$ cat src/rtl/cpu_pkg.sv
// Shared encodings for the hardwired control sequencer: opcodes, FSM states,
// ctl/alu_op bit positions and opcode classification helpers.
package cpu_pkg;

   localparam int CTL_W = 16;
   localparam int ALU_W = 13;

   localparam logic [4:0] OP_ADD  = 5'b00011;
   localparam logic [4:0] OP_SUB  = 5'b00100;
   localparam logic [4:0] OP_AND  = 5'b00101;
   localparam logic [4:0] OP_OR   = 5'b00110;
   localparam logic [4:0] OP_ROR  = 5'b00111;
   localparam logic [4:0] OP_ROL  = 5'b01000;
   localparam logic [4:0] OP_SHR  = 5'b01001;
   localparam logic [4:0] OP_SHRA = 5'b01010;
   localparam logic [4:0] OP_SHL  = 5'b01011;
   localparam logic [4:0] OP_MUL  = 5'b01111;
   localparam logic [4:0] OP_DIV  = 5'b10000;
   localparam logic [4:0] OP_NEG  = 5'b10001;
   localparam logic [4:0] OP_NOT  = 5'b10010;
   localparam logic [4:0] OP_NOP  = 5'b11010;
   localparam logic [4:0] OP_HALT = 5'b11011;

   localparam logic [3:0] ST_RST  = 4'd0;
   localparam logic [3:0] ST_F0   = 4'd1;
   localparam logic [3:0] ST_F1   = 4'd2;
   localparam logic [3:0] ST_F2   = 4'd3;
   localparam logic [3:0] ST_F3   = 4'd4;
   localparam logic [3:0] ST_E1   = 4'd5;
   localparam logic [3:0] ST_E2   = 4'd6;
   localparam logic [3:0] ST_E3   = 4'd7;
   localparam logic [3:0] ST_E4   = 4'd8;
   localparam logic [3:0] ST_HALT = 4'd9;

   localparam int CTL_PCIN     = 15;
   localparam int CTL_PCOUT    = 14;
   localparam int CTL_IRIN     = 13;
   localparam int CTL_YIN      = 12;
   localparam int CTL_ZIN      = 11;
   localparam int CTL_MARIN    = 10;
   localparam int CTL_MDRIN    = 9;
   localparam int CTL_MDROUT   = 8;
   localparam int CTL_HIIN     = 7;
   localparam int CTL_HIOUT    = 6;
   localparam int CTL_LOIN     = 5;
   localparam int CTL_LOOUT    = 4;
   localparam int CTL_INCPC    = 3;
   localparam int CTL_ZHIGHOUT = 2;
   localparam int CTL_ZLOWOUT  = 1;
   localparam int CTL_READ     = 0;

   localparam int ALU_AND  = 12;
   localparam int ALU_OR   = 11;
   localparam int ALU_NEG  = 10;
   localparam int ALU_NOT  = 9;
   localparam int ALU_SUB  = 8;
   localparam int ALU_ADD  = 7;
   localparam int ALU_MUL  = 6;
   localparam int ALU_ROR  = 5;
   localparam int ALU_DIV  = 4;
   localparam int ALU_SHL  = 3;
   localparam int ALU_SHR  = 2;
   localparam int ALU_SHRA = 1;
   localparam int ALU_ROL  = 0;

   typedef enum logic [2:0] {
      CLS_TWO,
      CLS_MULDIV,
      CLS_UNARY,
      CLS_NOP,
      CLS_HALT,
      CLS_ILLEGAL
   } op_class_t;

   // Selects which execute micro-sequence an opcode follows.
   function automatic op_class_t op_class(input logic [4:0] opc);
      op_class_t c;
      case (opc)
         OP_ADD, OP_SUB, OP_AND, OP_OR, OP_ROR,
         OP_ROL, OP_SHR, OP_SHRA, OP_SHL: c = CLS_TWO;
         OP_MUL, OP_DIV:                  c = CLS_MULDIV;
         OP_NEG, OP_NOT:                  c = CLS_UNARY;
         OP_NOP:                          c = CLS_NOP;
         OP_HALT:                         c = CLS_HALT;
         default:                         c = CLS_ILLEGAL;
      endcase
      return c;
   endfunction

   function automatic logic [ALU_W-1:0] alu_onehot(input logic [4:0] opc);
      logic [ALU_W-1:0] r;
      r = '0;
      case (opc)
         OP_AND:  r[ALU_AND]  = 1'b1;
         OP_OR:   r[ALU_OR]   = 1'b1;
         OP_NEG:  r[ALU_NEG]  = 1'b1;
         OP_NOT:  r[ALU_NOT]  = 1'b1;
         OP_SUB:  r[ALU_SUB]  = 1'b1;
         OP_ADD:  r[ALU_ADD]  = 1'b1;
         OP_MUL:  r[ALU_MUL]  = 1'b1;
         OP_ROR:  r[ALU_ROR]  = 1'b1;
         OP_DIV:  r[ALU_DIV]  = 1'b1;
         OP_SHL:  r[ALU_SHL]  = 1'b1;
         OP_SHR:  r[ALU_SHR]  = 1'b1;
         OP_SHRA: r[ALU_SHRA] = 1'b1;
         OP_ROL:  r[ALU_ROL]  = 1'b1;
         default: r = '0;
      endcase
      return r;
   endfunction

endpackage

$ cat src/rtl/reg_field_decoder.sv
// Turns a 4-bit register field into a gated one-hot R0..R15 strobe vector.
module reg_field_decoder (
   input  logic [3:0]  idx,
   input  logic        en,
   output logic [15:0] onehot
);

   always_comb begin
      onehot = '0;
      if (en) onehot[idx] = 1'b1;
   end

endmodule

$ cat src/rtl/control_sequencer.sv
// Hardwired Moore control unit: fetch F0..F3, per-opcode execute E1..E4,
// fetch timeout and illegal-opcode fault, retired-instruction counter.
module control_sequencer
   import cpu_pkg::*;
#(
   parameter int FETCH_TIMEOUT = 16,
   parameter int CNT_W         = 32
) (
   input  logic             clk,
   input  logic             clr,
   input  logic [31:0]      ir,
   input  logic             mem_ready,
   output logic [15:0]      reg_in,
   output logic [15:0]      reg_out,
   output logic [CTL_W-1:0] ctl,
   output logic [ALU_W-1:0] alu_op,
   output logic             run,
   output logic             err,
   output logic [CNT_W-1:0] retired
);

   localparam int WAIT_W = $clog2(FETCH_TIMEOUT) + 1;

   logic [3:0]        state;
   logic [3:0]        nxt_state;
   logic [WAIT_W-1:0] wait_cnt;
   logic [4:0]        opc;
   logic [3:0]        ra;
   logic [3:0]        rb;
   logic [3:0]        rc;
   logic              unused_ir;
   op_class_t         cls;
   logic              timeout_hit;
   logic              illegal_hit;
   logic              last_exec;
   logic              out_en;
   logic              in_en;
   logic [3:0]        out_idx;
   logic [3:0]        in_idx;

   assign opc       = ir[31:27];
   assign ra        = ir[26:23];
   assign rb        = ir[22:19];
   assign rc        = ir[18:15];
   assign unused_ir = ^ir[14:0];
   assign cls       = op_class(opc);

   assign timeout_hit = (state == ST_F2) && !mem_ready &&
                        (wait_cnt == WAIT_W'(FETCH_TIMEOUT - 1));
   assign illegal_hit = (state == ST_E1) && (cls == CLS_ILLEGAL);

   // Final execute cycle differs per class; this is where an instruction retires.
   assign last_exec = ((state == ST_E1) && (cls == CLS_NOP))    ||
                      ((state == ST_E2) && (cls == CLS_UNARY))  ||
                      ((state == ST_E3) && (cls == CLS_TWO))    ||
                      ((state == ST_E4) && (cls == CLS_MULDIV));

   always_comb begin
      nxt_state = state;
      case (state)
         ST_RST: nxt_state = ST_F0;
         ST_F0:  nxt_state = ST_F1;
         ST_F1:  nxt_state = ST_F2;
         ST_F2: begin
            if (mem_ready)        nxt_state = ST_F3;
            else if (timeout_hit) nxt_state = ST_HALT;
            else                  nxt_state = ST_F2;
         end
         ST_F3:  nxt_state = ST_E1;
         ST_E1: begin
            case (cls)
               CLS_TWO, CLS_MULDIV, CLS_UNARY: nxt_state = ST_E2;
               CLS_HALT:                       nxt_state = ST_HALT;
               default:                        nxt_state = ST_F0;
            endcase
         end
         ST_E2:  nxt_state = (cls == CLS_TWO || cls == CLS_MULDIV) ? ST_E3 : ST_F0;
         ST_E3:  nxt_state = (cls == CLS_MULDIV) ? ST_E4 : ST_F0;
         ST_E4:  nxt_state = ST_F0;
         ST_HALT: nxt_state = ST_HALT;
         default: nxt_state = ST_RST;
      endcase
   end

   always_ff @(posedge clk) begin
      if (clr) begin
         state    <= ST_RST;
         wait_cnt <= '0;
         err      <= 1'b0;
         retired  <= '0;
      end else begin
         state <= nxt_state;
         if ((state == ST_F2) && !mem_ready) wait_cnt <= wait_cnt + WAIT_W'(1);
         else                                wait_cnt <= '0;
         if (timeout_hit || illegal_hit) err <= 1'b1;
         if (last_exec) retired <= retired + CNT_W'(1);
      end
   end

   // Output decode depends only on state and ir so the machine stays Moore.
   always_comb begin
      ctl     = '0;
      alu_op  = '0;
      out_en  = 1'b0;
      out_idx = rb;
      in_en   = 1'b0;
      in_idx  = ra;
      case (state)
         ST_F0: begin
            ctl[CTL_PCOUT] = 1'b1;
            ctl[CTL_MARIN] = 1'b1;
            ctl[CTL_INCPC] = 1'b1;
            ctl[CTL_ZIN]   = 1'b1;
         end
         ST_F1: begin
            ctl[CTL_ZLOWOUT] = 1'b1;
            ctl[CTL_PCIN]    = 1'b1;
         end
         ST_F2: begin
            ctl[CTL_READ]  = 1'b1;
            ctl[CTL_MDRIN] = 1'b1;
         end
         ST_F3: begin
            ctl[CTL_MDROUT] = 1'b1;
            ctl[CTL_IRIN]   = 1'b1;
         end
         ST_E1: begin
            case (cls)
               CLS_TWO: begin
                  out_en       = 1'b1;
                  out_idx      = rb;
                  ctl[CTL_YIN] = 1'b1;
               end
               CLS_MULDIV: begin
                  out_en       = 1'b1;
                  out_idx      = ra;
                  ctl[CTL_YIN] = 1'b1;
               end
               CLS_UNARY: begin
                  out_en       = 1'b1;
                  out_idx      = rb;
                  alu_op       = alu_onehot(opc);
                  ctl[CTL_ZIN] = 1'b1;
               end
               default: ;
            endcase
         end
         ST_E2: begin
            case (cls)
               CLS_TWO: begin
                  out_en       = 1'b1;
                  out_idx      = rc;
                  alu_op       = alu_onehot(opc);
                  ctl[CTL_ZIN] = 1'b1;
               end
               CLS_MULDIV: begin
                  out_en       = 1'b1;
                  out_idx      = rb;
                  alu_op       = alu_onehot(opc);
                  ctl[CTL_ZIN] = 1'b1;
               end
               CLS_UNARY: begin
                  ctl[CTL_ZLOWOUT] = 1'b1;
                  in_en            = 1'b1;
                  in_idx           = ra;
               end
               default: ;
            endcase
         end
         ST_E3: begin
            if (cls == CLS_TWO) begin
               ctl[CTL_ZLOWOUT] = 1'b1;
               in_en            = 1'b1;
               in_idx           = ra;
            end else if (cls == CLS_MULDIV) begin
               ctl[CTL_ZLOWOUT] = 1'b1;
               ctl[CTL_LOIN]    = 1'b1;
            end
         end
         ST_E4: begin
            if (cls == CLS_MULDIV) begin
               ctl[CTL_ZHIGHOUT] = 1'b1;
               ctl[CTL_HIIN]     = 1'b1;
            end
         end
         default: ;
      endcase
   end

   assign run = (state != ST_HALT);

   reg_field_decoder u_out_dec (
      .idx    (out_idx),
      .en     (out_en),
      .onehot (reg_out)
   );

   reg_field_decoder u_in_dec (
      .idx    (in_idx),
      .en     (in_en),
      .onehot (reg_in)
   );

endmodule

$ cat config.mk
export PLATFORM = ihp-sg13g2
export DESIGN_NAME = control_sequencer
export DESIGN_NICKNAME = d
export VERILOG_FILES = /design/src/rtl/cpu_pkg.sv /design/src/rtl/reg_field_decoder.sv /design/src/rtl/control_sequencer.sv
export SDC_FILE = /design/constraint.sdc
export NUM_CORES = 1
export LEC_CHECK = 0
export ABC_CLOCK_PERIOD_IN_PS = 1650
export BUFFER_PORTS_ARGS = -buffer_cell sg13g2_buf_2
export CELL_PAD_IN_SITES_DETAIL_PLACEMENT = 1
export CELL_PAD_IN_SITES_GLOBAL_PLACEMENT = 1
export CORE_MARGIN = 30
export CORE_UTILIZATION = 40
export CTS_CLUSTER_DIAMETER = 200
export CTS_CLUSTER_SIZE = 8
export DETAILED_ROUTE_END_ITERATION = 16
export PLACE_DENSITY = 0.8
export SLEW_MARGIN = 15
export SYNTH_ARGS = -nofsm -noshare
export SYNTH_HDL_FRONTEND = slang
export SYNTH_SLANG_ARGS = --single-unit
export TNS_END_PERCENT = 100
$ cat constraint.sdc
create_clock -name clk -period 1.65 [get_ports clk]
set_input_delay 0.165 -clock clk [delete_from_list [all_inputs] [get_ports clk]]
set_output_delay 0.165 -clock clk [all_outputs]
set_load 0.02 [all_outputs]
## Word-level counts from Yosys, hierarchy flattened

Memories as Yosys holds them, arrays and structs flattened.
Index checks and enable logic that the tools add are counted.

| storage, ports and cells | value |
|---|---|
| flip-flop bits (word level) | 42 |
| bits in read-only memories | 96 |
| input port bits | 35 |
| output and inout port bits | 95 |
| word-level logic and storage cells | 111 |
| memories | 1 |

Memories:

| memory | depth | bits a word | read ports | clocked after Yosys merged registers in | write ports | line | text |
|---|---|---|---|---|---|---|---|
| (name not given) | 32 | 3 | 1 | 0 | 0 | cpu_pkg.sv:78 | `case (opc)` |

| cells by class | value |
|---|---|
| add/subtract/negate cells | 2 |
| $lt $le $gt $ge | 4 |
| eq/ne operators | 29 |
| muxes and demuxes | 49 |
| bitwise gates (word level) | 1 |
| reduce and logical (&&, ||, !) cells | 21 |

Operators by type and width:

| operator | count |
|---|---|
| 4-bit case mux with 9 select lines | 1 |
| 32-bit by 1-bit adder with 32-bit output, second input constant | 1 |
| 16-bit 2-to-1 mux | 2 |
| 5-bit by 4-bit equality test with 1-bit output, second input constant | 6 |
| 1-bit 2-to-1 mux | 29 |
| 13-bit 2-to-1 mux | 2 |
| 13-bit case mux with 2 select lines | 1 |
| 5-bit by 3-bit equality test with 1-bit output, second input constant | 4 |
| 4-bit 2-to-1 mux | 5 |
| 4-bit by 3-bit equality test with 1-bit output, second input constant | 4 |
| 4-bit case mux with 2 select lines | 2 |
| 5-bit equality test, second input constant | 3 |
| 4-bit by 5-bit < comparator with 1-bit output, second input constant | 2 |
| 1-bit logical AND | 9 |
| 1-bit demux with 4-bit select | 2 |
| 4-bit by 2-bit equality test with 1-bit output, second input constant | 2 |
| 4-bit equality test, second input constant | 2 |
| 4-bit by 1-bit greater-or-equal comparator with 1-bit output, second input constant | 2 |
| 3-bit by 2-bit equality test with 1-bit output, second input constant | 2 |
| 3-bit equality test, second input constant | 2 |
| 1-bit case mux with 3 select lines | 2 |
| 2-bit OR reduction | 3 |
| 5-bit by 1-bit adder with 5-bit output, second input constant | 1 |
| 5-bit by 2-bit equality test with 1-bit output, second input constant | 1 |
| 11 further kinds | 16 |

## Depth between registers and ports, before layout

Gate-level depths: netlist of the first run.
An unclocked memory read counts as a cell.

| logic depth | value |
|---|---|
| depth after elaboration | 9 |
| depth in mapped cells | 10 |
| depth with buffers taken out | 6 |

## By module

A second synthesis of the first run with hierarchy kept.

| unflattened totals | value |
|---|---|
| cell total of the unflattened synthesis | 407 |
| area, all modules | 5778.6 um2 |

Modules (own cells, without submodules):

| module | times used | cells each | area each (um2) | sequential area each (um2) |
|---|---|---|---|---|
| control_sequencer | 1 | 361 | 5350.4 | 2057.5 |
| reg_field_decoder | 2 | 23 | 214.1 | 0.0 |

## Worst setup path before layout of the first run

OpenSTA, ideal clock, no wires.

| timing path | value |
|---|---|
| kind | input-to-output |
| from | input ir[28] |
| to | output reg_out[0] |
| arrival | 1.420 ns |
| data required time | 1.485 ns |
| slack | 0.065 ns |
| stages | 10 |
| path buffers | 4 |
| cells stage by stage | buf_16 > or2_2 > or3_1 > buf_2 > a21o_1 > buf_1 > and3_1 > a21o_1 > buf_4 > nor4_1 |

| on the way | value |
|---|---|
| word-level cells in the longest chain between the ends | 9 |
| elaborated cells on any way between the ends | 18 |
| those cells by class | order compare: 2; eq/ne: 2; mux: 9; reduce/logical: 4; memory: 1 |

RTL lines:

| what | line | text |
|---|---|---|
| start: declaration | control_sequencer.sv:11 | `input logic [31:0] ir,` |
| memory read 32 x 3 bit (*) | -- |  |
| 3-bit by 1-bit equality test with 1-bit output / 3-bit logical NOT (equally long branches) | control_sequencer.sv:128, control_sequencer.sv:149 |  |
| 4-bit 2-to-1 mux, on equally long branches | control_sequencer.sv:128, control_sequencer.sv:149 |  |
| 4-bit case mux with 2 select lines | control_sequencer.sv:108 | `case (state)` |
| 4-bit by 5-bit < comparator with 1-bit output (not written as such) / 4-bit by 1-bit greater-or-equal comparator with 1-bit output (equally long branches) | reg_field_decoder.sv:10 | `if (en) onehot[idx] = 1'b1;` |
| 1-bit logical AND (not written as such) | reg_field_decoder.sv:10 |  |
| 1-bit 2-to-1 mux (not written as such) | reg_field_decoder.sv:10 |  |
| 1-bit demux with 4-bit select | reg_field_decoder.sv:10 |  |
| 16-bit 2-to-1 mux (*) | reg_field_decoder.sv:10 |  |
| end: declaration | control_sequencer.sv:14 | `output logic [15:0] reg_out,` |

Every way passes the cells marked *; elsewhere a longest branch is shown, timed or not.

## Worst setup path in the final report of the first run

| timing path | value |
|---|---|
| from | input ir[27] |
| to | output reg_out[14] |

The elaborated chain is that of the path after synthesis.

==> results of run 1 <==
Yosys cell counts, drive strengths merged, types with 9 or more instances:
master,instances,area [um2]
nor2,62,450
o21ai,17,154
nand2b,21,191
mux2,26,472
and2,19,172
and4,11,160
a21oi,47,470
buf,41,439
nor3,15,151
nand4,9,98.0
nor2b,33,303
nand3,19,172
nand2,30,225
dfrbpq,42,2060
inv,14,76.2
or3,11,140
nor4,14,152
final cells by class:
cell class	instances	area [um2]
Inverter	14	76.2
Fill cell	1179	7360
Clock buffer	9	131
Multi-Input combinational cell	370	3910
Clock inverter	6	32.7
Timing Repair Buffer	192	1800
Sequential cell	42	2060
Tie cell	44	319
path summary, 6_finish.rpt:
| check | from | to | cells past startpoint |
|---|---|---|---|
| setup / recovery | ir[27] | reg_out[14] | 10 |
| hold / removal | mem_ready | state[2]$_SDFF_PP0_ | 3 |
| setup reg to reg | state[0]$_SDFF_PP0_ | retired[1]$_SDFFE_PP0P_ | 10 |
| hold reg to reg | wait_cnt[0]$_SDFF_PP0_ | wait_cnt[0]$_SDFF_PP0_ | 1 |
kinds of logic after synthesis:
logic type / count (synthesis) / synth area share, %
AND/OR/NAND/NOR: 260 / 37.8
AO/OA/AOI/OAI: 78 / 12.6
buffers and inverters: 55 / 8.11
flip-flops: 42 / 32.4
multiplexers: 26 / 7.43
XOR/XNOR: 6 / 1.37
other: 2 / 0.229
state kept, by name, indices dropped and copies added (netlist names):
name	flops
err	1
retired	32
state	4
wait_cnt	5
stage by stage:
step	instances	instance area [um2]	util [%]	TNS [ns]	hold slack, ns
floorplan	511	6660	-	0	0.274
global placement	637	7680	49.0	0	0.293
detailed placement	637	7680	49.0	-0.117	0.305
CTS	666	8100	51.6	-0.0778	0.189
global route	677	8330	53.1	-2.91	0.193
finish	677	8330	53.1	-0.427	0.198
what timing repair did:
action | CTS | global route
pin swaps | 18 | 21
setup buffers | 14 | 11
resized for setup | 18 | 18
endpoints found under the setup margin | 29 | 40
where the power goes:
group	total [mW]	internal, mW	switching (mW)
combinational	0.252	0.0954	0.156
clock	0.465	0.212	0.253
sequential	1.39	1.38	0.00463
tightest hold or removal path: cells and delay by family:
kind / cells / cell delay, ns
compound gates: 2 / 0.14
buf+inv: 1 / 0.08
metal layers:
layer | wire (um) | up-vias
Metal1 | - | 2015
Metal2 | 10100 | 1790
Metal3 | 7890 | 54
Metal5 | 0 | -
Metal4 | 194 | 0
==> results_dict.tcl, run 1 <==
set metrics [dict create \
    grt.metal2_usage_pct 17.8 \
    ys_ff_latch 42 \
    drv_fanout 0 \
    final_cell_mix "buf_2, nor2_1, buf_1, tiehi, a21oi_1" \
    p_per_area_mw_per_mm2 252 \
    synth_area_mm2 0.00635 \
    grt_max_degree 9 \
    min_path_type "input port to register" \
    postCtsHoldBufs 0 \
    cts.path.max_buffers 2 \
    outcome "complete, but fails checks" \
    cp_slowest_cell "o21ai_1" \
    hold_viol 0 \
    yosysWarnings 1 \
    min_period_over_period_pct 104 \
    n_tap_cell 0 \
    synth.avg_cell_area_um2 13.5 \
    leakage_nw 426 \
    critPathKind "input port to output pin" \
    worst_slack_ns -0.0681 \
    io_pins 130 \
    grt_overflow 0 \
    vdd_drop_max_uv 5270 \
    dr.pass1.iters 4 \
    worst_ep_arrival_time_ns 1.55 \
    worstSetupStartpointType "input port" \
    end_kind "output pin" \
    total_power_mw 2.10 \
    cts_root_buffer "buf_4" \
    die_area_mm2 0.0346 \
    crit_path_cell_trace "buf_2 > or2_2 > o21ai_1 > buf_1 > a21o_1 > buf_2 > a21oi_2 > buf_1 > nor4_2 > buf_2" \
    ys_types 37 \
    cp.required_ns 1.48 \
    post-place-ws_ns -0.0425 \
    htreeDepth 3 \
    clkSinkCount 42 \
    viasPerCell 5.70 \
    antenna_found_initial 0 \
    grtUsagemetal3_pct 10.4 \
    wl_um 18200 \
    layout_commonest_cell "buf_2" \
    grt_usage_pct 6.85 \
    critPathTopFamily "buffers and inverters" \
    syn_inst 469 \
    cts_made_buffers 9 \
    place.port_buffers 112 \
    violations "negative setup slack" \
    drc_errors 0 \
    slew_headroom_pct 87.0 \
    setup_viol 16 \
    cp_num_buf_inv 5 \
    routedWlPerCell_um 26.9 \
    crit_path_frequent_cell "buf_2" \
    use_metal4_pct 0.0129 \
    drive_above_1_share_pct 26.7 \
    slowest_delay_ns 0.20 \
    num_vias 3859 \
    drtIter0Drc 125 \
    grt_pass1_vias 3998 \
    cts_tree "built" \
    fin_skew_ns 0.0108 \
    clkTransAtPathRegs_ns 0.05 \
    die_h_um 186 \
    die_w_um 186 \
    core_area_mm2 0.0157 \
    hpwl_um 14800 \
    place_congestion 0.576 \
    drv_cap 0 \
    max_freq_mhz 582 \
    clk_latency_ns 0.23 \
    seq_area_frac_synth_pct 32.4 \
    timing.final.max_slew_violations 0 \
    synthFlopType "dfrbpq_1" \
    syn_to_final_growth_pct 31.1 \
    start_util_pct 40.5 \
    finalCriticalPeriod_ns 1.72 \
    r2r_slack_ns 0.13 \
    nNetsFinal 708 \
    rows 33 \
    antennaDiodeCount 0 \
    busiest_layer "Metal2" \
    rsz0062_at_grt "yes" \
    grt_pass1_wl_um 27500 \
    ant_nets 0 \
    cp_max_fo 8 \
    tightest_slew_ns 0.326 \
]
Power figures use the tool's default switching activity.
==> run 2, diff against run 1 <==
ABC_CLOCK_PERIOD_IN_PS = 1550   (was 1650)
CORE_UTILIZATION = 36   (was 40)
PLACE_DENSITY = 0.76   (was 0.8)
clock period = 1.55 ns   (was 1.65 ns; I/O delays follow)
==> results_dict.tcl, run 2 (synthesized netlist as in run 1, its figures left out) <==
set metrics [dict create \
    critPathLaunch "state[3]$_SDFF_PP0_" \
    place_congestion 0.568 \
    violations "negative setup slack" \
    hp-start "mem_ready" \
    drive_above_1_share_pct 27.2 \
    ant_nets 0 \
    largest_register "retired" \
    nNetsFinal 748 \
    cp_max_fo 8 \
    die_h_um 193 \
    io_pins 130 \
    vdd_drop_max_uv 2910 \
    r2r-start "state[3]$_SDFF_PP0_" \
    antennaDiodeCount 0 \
    min_path_type "input port to register" \
    fin_cells 717 \
    fin_skew_ns 0.00865 \
    cts_root_buffer "buf_4" \
    largest_register_ff_count 32 \
    outcome "complete, but fails checks" \
    clkTransAtPathRegs_ns 0.04 \
    antenna_found_initial 0 \
    multi_input_area_mm2 0.00392 \
    grt_pass1_vias 4069 \
    dp_cells 673 \
    rows 35 \
    min_period_over_period_pct 110 \
    reg_top3 "retired: 32 flops, wait_cnt: 5 flops, state: 4 flops" \
    die_area_mm2 0.0372 \
    rsz0062_at_grt "yes" \
    cts_made_buffers 9 \
    n_fill_cell 1355 \
    cts_tree "built" \
    drtIter0Drc 165 \
    tightest_slew_ns 0.345 \
    n_tap_cell 0 \
    max_freq_mhz 588 \
    start_util_pct 36.2 \
    hold_viol 0 \
    final_cell_mix "buf_2, buf_1, nor2_1, tiehi, a21oi_1" \
    worst_slack_ns -0.151 \
    grt_usage_pct 6.57 \
    hpwl_um 15600 \
    grt_pass1_wl_um 28100 \
    critPathKind "register to output pin" \
    drv_cap 0 \
    worst_ep_arrival_time_ns 1.55 \
    cts.path.max_buffers 2 \
    grt_max_degree 9 \
    leakage_nw 511 \
    setup_viol 16 \
    htreeDepth 3 \
    layout_commonest_cell "buf_2" \
    slew_headroom_pct 86.2 \
    core_area_mm2 0.0175 \
    cp.required_ns 1.39 \
    viasPerCell 5.46 \
    drv_fanout 0 \
    routedWlPerCell_um 26.3 \
    drc_errors 0 \
    regArea_mm2 0.00207 \
    grt_overflow 0 \
    timing.final.max_slew_violations 0 \
    dr.pass1.iters 4 \
    clkSinkCount 42 \
    die_w_um 193 \
    clk_latency_ns 0.23 \
    end_kind "output pin" \
    total_power_mw 2.25 \
    final.setup.tns_ns -1.92 \
    num_vias 3914 \
    stdcell_area_mm2 0.00870 \
    syn_to_final_growth_pct 36.9 \
    wl_um 18900 \
    p_per_area_mw_per_mm2 259 \
    finalCriticalPeriod_ns 1.70 \
    place.port_buffers 112 \
    worstSetupStartpointType "register" \
    post_dp_cell_area_mm2 0.00800 \
]
==> run 2: final timing paths <==
check,slack [ns],end,depth (start not counted)
worst min register to register,0.32,wait_cnt[0]$_SDFF_PP0_,1
worst max-delay path,-0.15,reg_out[4],8
worst min-delay path,0.18,state[2]$_SDFF_PP0_,3
worst max register to register,0.06,retired[3]$_SDFFE_PP0P_,12
==> run 2: final cells by class <==
type	instances	area share, %
repair buffers	232	24.7
flip-flops and latches	42	23.8
multi-input cells	370	45.1
clock inverters	6	0.375
inverters	14	0.876
clock buffers	9	1.50
tie cells	44	3.67
==> run 2: where the power goes <==
group          switching [mW]  internal (mW)
logic                   0.171          0.114
clock network           0.265          0.225
registers             0.00510           1.47
==> run 2: worst max-delay path: stages, from the launching register on <==
cell and delay [ns]:
dfrbpq_1 0.18, nand2b_2 0.13, nor3_2 0.14, nand3_1 0.15
buf_2 0.12, and3_1 0.09, a21o_2 0.20, nor4_2 0.16
buf_2 0.14
==> run 2: through the flow <==
step,setup WS [ns],hold slack [ns],utilization (%)
floorplan,-0.0151,0.274,-
global placement,-0.0541,0.289,45.6
detailed placement,-0.121,0.309,45.6
CTS,-0.143,0.176,48.3
global route,-0.288,0.172,49.6
finish,-0.151,0.182,49.6
==> run 2: layer usage <==
layer | GRT usage (%) | share of wire, % | routed length (um)
Metal5 | 0 | 0 | 0
Metal4 | 0 | 0.89 | 169
Metal3 | 9.92 | 42 | 8020
Metal2 | 17.2 | 57 | 10700
==> run 2: repair_timing <==
action                     CTS  global route
setup buffers               18            11
hold buffers                 0             0
resized for setup           27            21
pin swaps                   15            17
setup endpoints to repair   39            43
==> run 3, diff against run 2 <==
ABC_CLOCK_PERIOD_IN_PS = 1400   (was 1550)
SKIP_CTS_REPAIR_TIMING = 1   (was unset)
clock period = 1.4 ns   (was 1.55 ns; I/O delays follow)
==> results_dict.tcl, run 3 (synthesized netlist as in run 1, its figures left out) <==
set metrics [dict create \
    r2r_slack_ns -0.10 \
    antennaDiodeCount 0 \
    rows 35 \
    clkTransAtPathRegs_ns 0.05 \
    grt_pass1_vias 4234 \
    timing.final.max_slew_violations 0 \
    ant_nets 0 \
    critPathKind "input port to output pin" \
    outcome "complete, but fails checks" \
    slowest_delay_ns 0.23 \
    finalCriticalPeriod_ns 1.75 \
    grt_max_degree 9 \
    min_path_type "input port to register" \
    comb_power_share_pct 13.9 \
    drtIter0Drc 297 \
    nNetsFinal 811 \
    layout_commonest_cell "buf_1" \
    clkSinkCount 42 \
    crit_cells 10 \
    grt_usage_pct 6.68 \
    routedWlPerCell_um 27.9 \
    largest_register_ff_count 32 \
    clk_latency_ns 0.23 \
    cts_made_buffers 9 \
    cp_slowest_cell "o21ai_1" \
    r2r-start "state[0]$_SDFF_PP0_" \
    dr.pass1.iters 4 \
    io_pins 130 \
    cts_tree "built" \
    vdd_drop_max_uv 3220 \
    viasPerCell 5.63 \
    p_switching_uw 527 \
    n_fill_cell 1302 \
    hpwl_um 16200 \
    min_period_over_period_pct 125 \
    die_w_um 193 \
    rsz0062_at_grt "yes" \
    internal-power_mw 2.02 \
    final.setup.tns_ns -10.10 \
    cts.path.max_buffers 2 \
    drv_fanout 0 \
    syn_to_final_growth_pct 53.5 \
    place.port_buffers 112 \
    total_power_mw 2.55 \
    leakage_nw 454 \
    worst_slack_ns -0.350 \
    critPathTopFamily "compound AO/OA/AOI/OAI gates" \
    antenna_found_initial 0 \
    p_per_area_mw_per_mm2 261 \
    violations "negative setup slack" \
    crit_path_cell_trace "buf_2 > or2_2 > o21ai_1 > a221oi_1 > a221oi_1 > nand3_1 > buf_4 > buf_4 > nor4_2 > buf_2" \
    max_freq_mhz 572 \
    drc_errors 0 \
    critPathLaunch "ir[27]" \
    worstSetupStartpointType "input port" \
    fin_skew_ns 0.00464 \
    drive_above_1_share_pct 32.4 \
    setup_viol 64 \
    cp.required_ns 1.26 \
    wl_um 21700 \
    htreeDepth 3 \
    r2r-end "retired[3]$_SDFFE_PP0P_" \
    reg_top3 "retired: 32 flops, wait_cnt: 5 flops, state: 4 flops" \
    die_h_um 193 \
    place_congestion 0.588 \
    worst_r2r_path_depth 11 \
    pwr-share-clk_pct 22.0 \
    slew_headroom_pct 87.2 \
    hold_viol 0 \
    drv_cap 0 \
    fin_util_pct 55.6 \
    cp_max_fo 4 \
    final_cell_mix "buf_1, buf_2, nor2_1, tiehi, dfrbpq_1" \
    grt_pass1_wl_um 28500 \
    worst_ep_arrival_time_ns 1.61 \
    num_vias 4393 \
    p_sw_share_pct 20.7 \
    end_kind "output pin" \
    largest_register "retired" \
    n_tap_cell 0 \
    cts_root_buffer "buf_4" \
    cp_num_buf_inv 4 \
    grt_overflow 0 \
    worstSetupEndpoint "reg_out[8]" \
    tightest_slew_ns 0.321 \
    pwr-share-seq_pct 64.2 \
    die_area_mm2 0.0372 \
    core_area_mm2 0.0175 \
    start_util_pct 36.2 \
]
[run 3: cell types whose count changed in the layout (fill, tap and decap cells not counted), moves of 7 or more]
| cell | previous run | this run |
|---|---|---|
| a21oi_2 | 9 | 29 |
| a21oi_1 | 38 | 18 |
| nor2_1 | 60 | 53 |
| buf_8 | 12 | 31 |
| nor2_2 | 2 | 9 |
| buf_1 | 88 | 134 |
[run 3: cell type report]
cell class                 count  area (um2)  area share, %
multi-input combinational    370        4120           42.2
timing repair buffer         295        2990           30.7
sequential                    42        2080           21.3
tie                           44         319           3.28
clock buffer                   9         131           1.34
inverter                      14        81.6          0.837
clock inverter                 6        32.7          0.335
[run 3: worst min-delay path: stages]
cell and delay, ns:
buf_2 0.08, a21oi_1 0.08, a21oi_1 0.07
[run 3: per-layer routing]
metal	routed length, um	share of wire, %	GRT usage [%]
Metal3	8670	40	9.95
Metal2	12600	58	17.6
Metal4	471	2.2	0
Metal5	1	0.0046	0
[run 3: how the worst min path moves through the flow]
stage | start | cells past startpoint | slack [ns] | end
after floorplan | wait_cnt[0]$_SDFF_PP0_ | 1 | 0.27 | wait_cnt[0]$_SDFF_PP0_
after global placement | wait_cnt[0]$_SDFF_PP0_ | 1 | 0.29 | wait_cnt[0]$_SDFF_PP0_
after detailed placement | wait_cnt[0]$_SDFF_PP0_ | 1 | 0.31 | wait_cnt[0]$_SDFF_PP0_
after CTS | mem_ready | 3 | 0.15 | state[2]$_SDFF_PP0_
after global routing | mem_ready | 3 | 0.17 | state[2]$_SDFF_PP0_
final | mem_ready | 3 | 0.16 | state[2]$_SDFF_PP0_
[run 3: power groups by stage]
| stage | Clock, mW | Sequential, mW | Combinational, mW |
|---|---|---|---|
| after floorplan | 0 | 1.65 | 0.202 |
| after global placement | 0 | 1.65 | 0.290 |
| after detailed placement | 0 | 1.65 | 0.301 |
| after CTS | 0.571 | 1.63 | 0.302 |
| after global routing | 0.615 | 1.63 | 0.387 |
| final | 0.560 | 1.63 | 0.353 |
[run 3: per-stage QoR]
step	hold slack, ns	cell area (um2)	worst slack [ns]	std cells
floorplan	0.274	6820	-0.0357	511
global placement	0.294	8460	-0.148	718
detailed placement	0.312	8460	-0.212	718
CTS	0.151	8620	-0.399	733
global route	0.169	9750	-0.424	780
finish	0.162	9750	-0.350	780
